**src/rtl/wb_stage_if.sv**
```systemverilog
// Bus bundle between the memory stage, decode read ports and the write-back stage.
// The wb_stage sits on the slave side; the upstream/decode logic drives the master side.
interface wb_stage_if #(
  parameter int unsigned DATA_W     = 32,
  parameter int unsigned REG_ADDR_W = 5
);
  logic [1:0]            wb;
  logic [DATA_W-1:0]     read_data;
  logic [DATA_W-1:0]     address_WB;
  logic [REG_ADDR_W-1:0] reg_WB;
  logic [REG_ADDR_W-1:0] rs_addr;
  logic [REG_ADDR_W-1:0] rt_addr;
  logic [DATA_W-1:0]     rs_data;
  logic [DATA_W-1:0]     rt_data;
  logic                  wb_reg_write;
  logic [REG_ADDR_W-1:0] wb_dest;
  logic [DATA_W-1:0]     wb_data;

  modport master (
    output wb, read_data, address_WB, reg_WB, rs_addr, rt_addr,
    input  rs_data, rt_data, wb_reg_write, wb_dest, wb_data
  );

  modport slave (
    input  wb, read_data, address_WB, reg_WB, rs_addr, rt_addr,
    output rs_data, rt_data, wb_reg_write, wb_dest, wb_data
  );
endinterface

```
**src/rtl/wb_stage.sv**
```systemverilog
// MIPS write-back stage: MEM/WB pipeline register, write-back select and the
// 32x32 register file with write-first bypassed combinational read ports.
module wb_stage #(
  parameter int unsigned DATA_W     = 32,
  parameter int unsigned REG_ADDR_W = 5,
  parameter int unsigned NUM_REGS   = 32
) (
  input  logic       clk,
  input  logic       reset,
  input  logic       stall,
  input  logic       flush,
  wb_stage_if.slave  bus
);

  logic [1:0]            r_wb_q;
  logic [DATA_W-1:0]     r_mem_q;
  logic [DATA_W-1:0]     r_alu_q;
  logic [REG_ADDR_W-1:0] r_dest_q;

  logic                  w_we;
  logic [DATA_W-1:0]     w_wb_data;
  logic [DATA_W-1:0]     w_rs_data;
  logic [DATA_W-1:0]     w_rt_data;

  logic [DATA_W-1:0]     r_regs [NUM_REGS];

  // A flush only needs to kill the control bits; data fields are don't-care.
  always_ff @(posedge clk) begin
    if (reset) begin
      r_wb_q   <= '0;
      r_mem_q  <= '0;
      r_alu_q  <= '0;
      r_dest_q <= '0;
    end else if (flush) begin
      r_wb_q   <= '0;
    end else if (!stall) begin
      r_wb_q   <= bus.wb;
      r_mem_q  <= bus.read_data;
      r_alu_q  <= bus.address_WB;
      r_dest_q <= bus.reg_WB;
    end
  end

  always_comb begin
    w_wb_data = r_wb_q[0] ? r_mem_q : r_alu_q;
    w_we      = r_wb_q[1] && (r_dest_q != '0);
  end

  // Entry 0 is a constant zero; every other entry has its own write decode.
  for (genvar g = 0; g < NUM_REGS; g++) begin : g_reg
    if (g == 0) begin : g_zero
      always_ff @(posedge clk) begin
        r_regs[g] <= '0;
      end
    end else begin : g_live
      localparam logic [REG_ADDR_W-1:0] IDX = REG_ADDR_W'(g);
      always_ff @(posedge clk) begin
        if (reset) begin
          r_regs[g] <= '0;
        end else if (w_we && (r_dest_q == IDX)) begin
          r_regs[g] <= w_wb_data;
        end
      end
    end
  end

  always_comb begin
    w_rs_data = r_regs[bus.rs_addr];
    if (bus.rs_addr == '0) begin
      w_rs_data = '0;
    end else if (w_we && (bus.rs_addr == r_dest_q)) begin
      w_rs_data = w_wb_data;
    end
  end

  always_comb begin
    w_rt_data = r_regs[bus.rt_addr];
    if (bus.rt_addr == '0) begin
      w_rt_data = '0;
    end else if (w_we && (bus.rt_addr == r_dest_q)) begin
      w_rt_data = w_wb_data;
    end
  end

  assign bus.rs_data      = w_rs_data;
  assign bus.rt_data      = w_rt_data;
  assign bus.wb_reg_write = w_we;
  assign bus.wb_dest      = r_dest_q;
  assign bus.wb_data      = w_wb_data;

endmodule

```
**src/flat_wrapper.sv**
```systemverilog
// flat-port wrapper written by rule: the top's interface ports become plain ports
module wb_stage_flat 
#(
  parameter int unsigned DATA_W     = 32,
  parameter int unsigned REG_ADDR_W = 5,
  parameter int unsigned NUM_REGS   = 32
)
  (clk, reset, stall, flush, bus_wb, bus_read_data, bus_address_WB, bus_reg_WB, bus_rs_addr, bus_rt_addr, bus_rs_data, bus_rt_data, bus_wb_reg_write, bus_wb_dest, bus_wb_data);
  wb_stage_if #(.DATA_W(DATA_W), .REG_ADDR_W(REG_ADDR_W)) bus_i ();
  input  logic clk;
  input  logic reset;
  input  logic stall;
  input  logic flush;
  input wire logic [$bits(bus_i.wb)-1:0] bus_wb;
  input wire logic [$bits(bus_i.read_data)-1:0] bus_read_data;
  input wire logic [$bits(bus_i.address_WB)-1:0] bus_address_WB;
  input wire logic [$bits(bus_i.reg_WB)-1:0] bus_reg_WB;
  input wire logic [$bits(bus_i.rs_addr)-1:0] bus_rs_addr;
  input wire logic [$bits(bus_i.rt_addr)-1:0] bus_rt_addr;
  output wire logic [$bits(bus_i.rs_data)-1:0] bus_rs_data;
  output wire logic [$bits(bus_i.rt_data)-1:0] bus_rt_data;
  output wire logic [$bits(bus_i.wb_reg_write)-1:0] bus_wb_reg_write;
  output wire logic [$bits(bus_i.wb_dest)-1:0] bus_wb_dest;
  output wire logic [$bits(bus_i.wb_data)-1:0] bus_wb_data;
  assign bus_i.wb = bus_wb;
  assign bus_i.read_data = bus_read_data;
  assign bus_i.address_WB = bus_address_WB;
  assign bus_i.reg_WB = bus_reg_WB;
  assign bus_i.rs_addr = bus_rs_addr;
  assign bus_i.rt_addr = bus_rt_addr;
  assign bus_rs_data = bus_i.rs_data;
  assign bus_rt_data = bus_i.rt_data;
  assign bus_wb_reg_write = bus_i.wb_reg_write;
  assign bus_wb_dest = bus_i.wb_dest;
  assign bus_wb_data = bus_i.wb_data;
  wb_stage #(.DATA_W(DATA_W), .REG_ADDR_W(REG_ADDR_W), .NUM_REGS(NUM_REGS)) u_core (.clk(clk), .reset(reset), .stall(stall), .flush(flush), .bus(bus_i));
endmodule
```
**config.mk**
```make
export PLATFORM = ihp-sg13g2
export DESIGN_NAME = wb_stage_flat
export DESIGN_NICKNAME = d
export VERILOG_FILES = /design/src/rtl/wb_stage_if.sv /design/src/rtl/wb_stage.sv /design/src/flat_wrapper.sv
export SDC_FILE = /design/constraint.sdc
export NUM_CORES = 2
export LEC_CHECK = 0
export ABC_AREA = 1
export BUFFER_PORTS_ARGS = -buffer_cell sg13g2_buf_2
export CAP_MARGIN = 20
export CORE_UTILIZATION = 38
export CTS_BUF_LIST = sg13g2_buf_8
export CTS_CLUSTER_DIAMETER = 40
export DETAILED_ROUTE_END_ITERATION = 10
export PLACE_DENSITY_LB_ADDON = 0.15
export SYNTH_ARGS = -nofsm -noshare
export SYNTH_HDL_FRONTEND = slang
export SYNTH_SLANG_ARGS = --single-unit
```
**constraint.sdc**
```tcl
create_clock -name clk -period 1.65 [get_ports clk]
set_input_delay 0.165 -clock clk [delete_from_list [all_inputs] [get_ports clk]]
set_output_delay 0.165 -clock clk [all_outputs]
set_load 0.02 [all_outputs]
```
==> results.toml <==
[setup_path]
critPathSlowestCell = "o21ai_1"
required_ps = 1480
arrival_ps = 1920
crit_top_cell = "buf_2"
crit_path_max_incr_delay_ps = 270
worstSetupPathType = "in -> out"
crit_path_cell_trace = "buf_2, buf_1, buf_2, buf_2, buf_2, o21ai_1, o21ai_1, nand2_1, nand2_1, nand3_1, buf_4, nand2_1, nand2_2, nand2_2, buf_8"
cp-end-kind = "output port"
worstPathMaxFanout = 6
worstSetupStartpointType = "primary input"

[synthesis]
ys_ff_latch = 1063
avgSynthCellArea_um2 = 13.13
synth_area_leaders = "dfrbpq_1 44%, nand2_1 17%, o21ai_1 11%"
syn_area_um2 = 117100
synth_top_area_share_pct = 44.48
synthFlopType = "dfrbpq_1"
synth_common_cells = "2673 x nand2_1, 1438 x o21ai_1, 1063 x dfrbpq_1"
yosysWarnings = 1
synthesis.instances = 8916
seq_area_frac_synth_pct = 44.48
synth.most_common_cell = "nand2_1"
synth_largest_area_cell = "dfrbpq_1"
synth_cell_types = 30

[global_routing]
grtUsagemetal4_pct = 1.087
grt_overflow = 0
grt_pass1_wl_um = 584700
track_usage_pct = 15.21
grtUsagemetal3_pct = 25.78
grt_pass1_vias = 67660
antenna_found_initial = 1
use_metal2_pct = 34.70
grt-busiest-layer = "Metal2"
grt_max_degree = 17

[timing]
fmax_ghz = 0.4786
fin_crit_ps = 2090
hold_viol = 0
worst_slew_pin_slew_ps = 467.1
totalNegativeSetupSlack_ps = -21780
drv_fanout = 1
drv_slew = 0
finalCritPeriodShare_pct = 126.6
skew_ps = 22.48
setup_viol = 77
maxSlewHeadroom_pct = 81.37
postLayoutSetupSlackWorst_ps = -439.5
rsz0062_at_grt = "yes"

[floorplan]
coreArea_um2 = 306000
taps = 0
io_pins = 187
fp.dieArea_um2 = 348200
start_util_pct = 38.27
die_x_um = 590.1
fp-row-count = 146
fp.dieH_um = 590.1

[clocking]
cts_made_buffers = 371
path_clk_slew_ps = 30
clk_latency_ps = 530
cts_root_buf = "buf_8"
cts_max_level = 6
cts_tree = "built"
cts.sinks = 1063
clockBufferDepth = 4

[route]
viasPerCell = 6.012
avgRoutedWirePerCell_um = 35.80
vias = 71060
drtPass1Iterations = 5
first_iter_violations = 6377
routed_wl_um = 423100
ant_nets = 0
drc = 0

[layout]
drive_above_1_share_pct = 18.08
post-route-cell-area_um2 = 158400
antenna_cells = 0
nNetsFinal = 11680
synthToLayoutAreaGrowth_pct = 35.29

[placement]
hpwl_um = 326900
gp_congestion = 0.5575
io_buffers = 186
placed_area_um2 = 139300
post-place-ws_ps = -528.8

[power_and_ir_drop]
power.density_nw_per_um2 = 466.8
p_leak_nw = 10300
ir_drop_mv = 25.12

[outcome]
status = "finished, violations left"
violations = "max-fanout violations, negative setup slack"

[job]
drv_cap = 0

[min_path]
hold_path_class = "in -> reg"
==> power breakdown <==
group	internal, mW	switching [mW]
combinational	3.18	4.74
clock	20.3	10.6
sequential	35.0	0.0494
==> stage by stage <==
step,power (mW),hold WS [ps],instances,util (%)
floorplan,38.55,264.5,9978,-
global placement,42.14,279.3,11020,45.51
detailed placement,42.14,281.8,11020,45.51
CTS,73.22,5.369,11810,51.15
global route,75.61,33.37,11820,51.77
finish,73.94,195.4,11820,51.77
==> kinds of logic (layout without fill, tap and decap cells) <==
group,Yosys count,after routing,synth area share [%]
DFF,1063,1063,44.48
buffers and inverters,1724,3566,12.42
other,1,1063,0.006198
xor gates and xnor gates,10,10,0.1240
and+or+nand+nor,4022,4022,26.51
muxes,21,21,0.3254
AOI/OAI and AO/OA,2075,2075,16.15
==> layout make-up <==
cell class / instances / area (µm²)
Fill cell: 17950 / 147600
Sequential cell: 1063 / 52090
Multi-Input combinational cell: 6128 / 51150
Timing Repair Buffer: 2005 / 30120
Clock buffer: 447 / 10540
Tie cell: 1063 / 7715
Inverter: 963 / 5681
Clock inverter: 151 / 1114
==> placed cells by master (no fill, tap or decap), types with 7 or more instances in the layout <==
cell	instances
inv_2	93
inv_8	13
nand2_2	118
nor2_2	60
nor2_1	369
nand2b_1	96
buf_4	225
buf_2	463
o21ai_1	1438
nand4_1	20
a22oi_1	43
tiehi	1063
buf_8	930
nand3_1	639
a21oi_2	21
inv_1	935
dfrbpq_1	1056
nor2b_1	46
dfrbpq_2	7
a21oi_1	572
mux2_1	14
xor2_1	10
buf_1	628
nand2_1	2576
inv_4	73
nor3_1	76
mux2_2	7
buf_16	115
dlygate4sd3_1	91
==> layer usage <==
layer	wire length [µm]	share of wire, %
Metal2	193500	46
Metal3	196000	46
Metal4	32900	7.8
Metal5	732	0.17
==> state kept, by name (all words and copies together), names as in the netlist <==
| register | flops |
|---|---|
| u_core.r_regs | 992 |
| u_core.r_alu_q | 32 |
| u_core.r_mem_q | 32 |
| u_core.bus.wb_dest | 5 |
| u_core.r_wb_q | 2 |
==> what timing repair did <==
action	in CTS	in global routing
setup endpoints to repair	156	873
resized for setup	382	266
setup buffers	134	43
hold endpoints to repair	71	1
pin swaps	30	38
hold buffers	90	1
==> critical path: cells and delay by family <==
family	cells	cell delay, ps
AND/OR/NAND/NOR	6	430
AO/OA/AOI/OAI	2	340
buffers and inverters	7	980
==> worst paths after layout <==
kind / start / endpoint / slack, ps / depth (start not counted)
min: bus_address_WB[19] / u_core.r_alu_q[19] / 200 / 4
max reg2reg: u_core.bus.wb_dest[0] / u_core.r_regs[25][1] / 30 / 12
min reg2reg: u_core.r_regs[19][2] / u_core.r_regs[19][2] / 290 / 2
max: bus_rs_addr[0] / bus_rs_data[28] / -440 / 15
No activity file was read; power rests on OpenSTA's default activity.
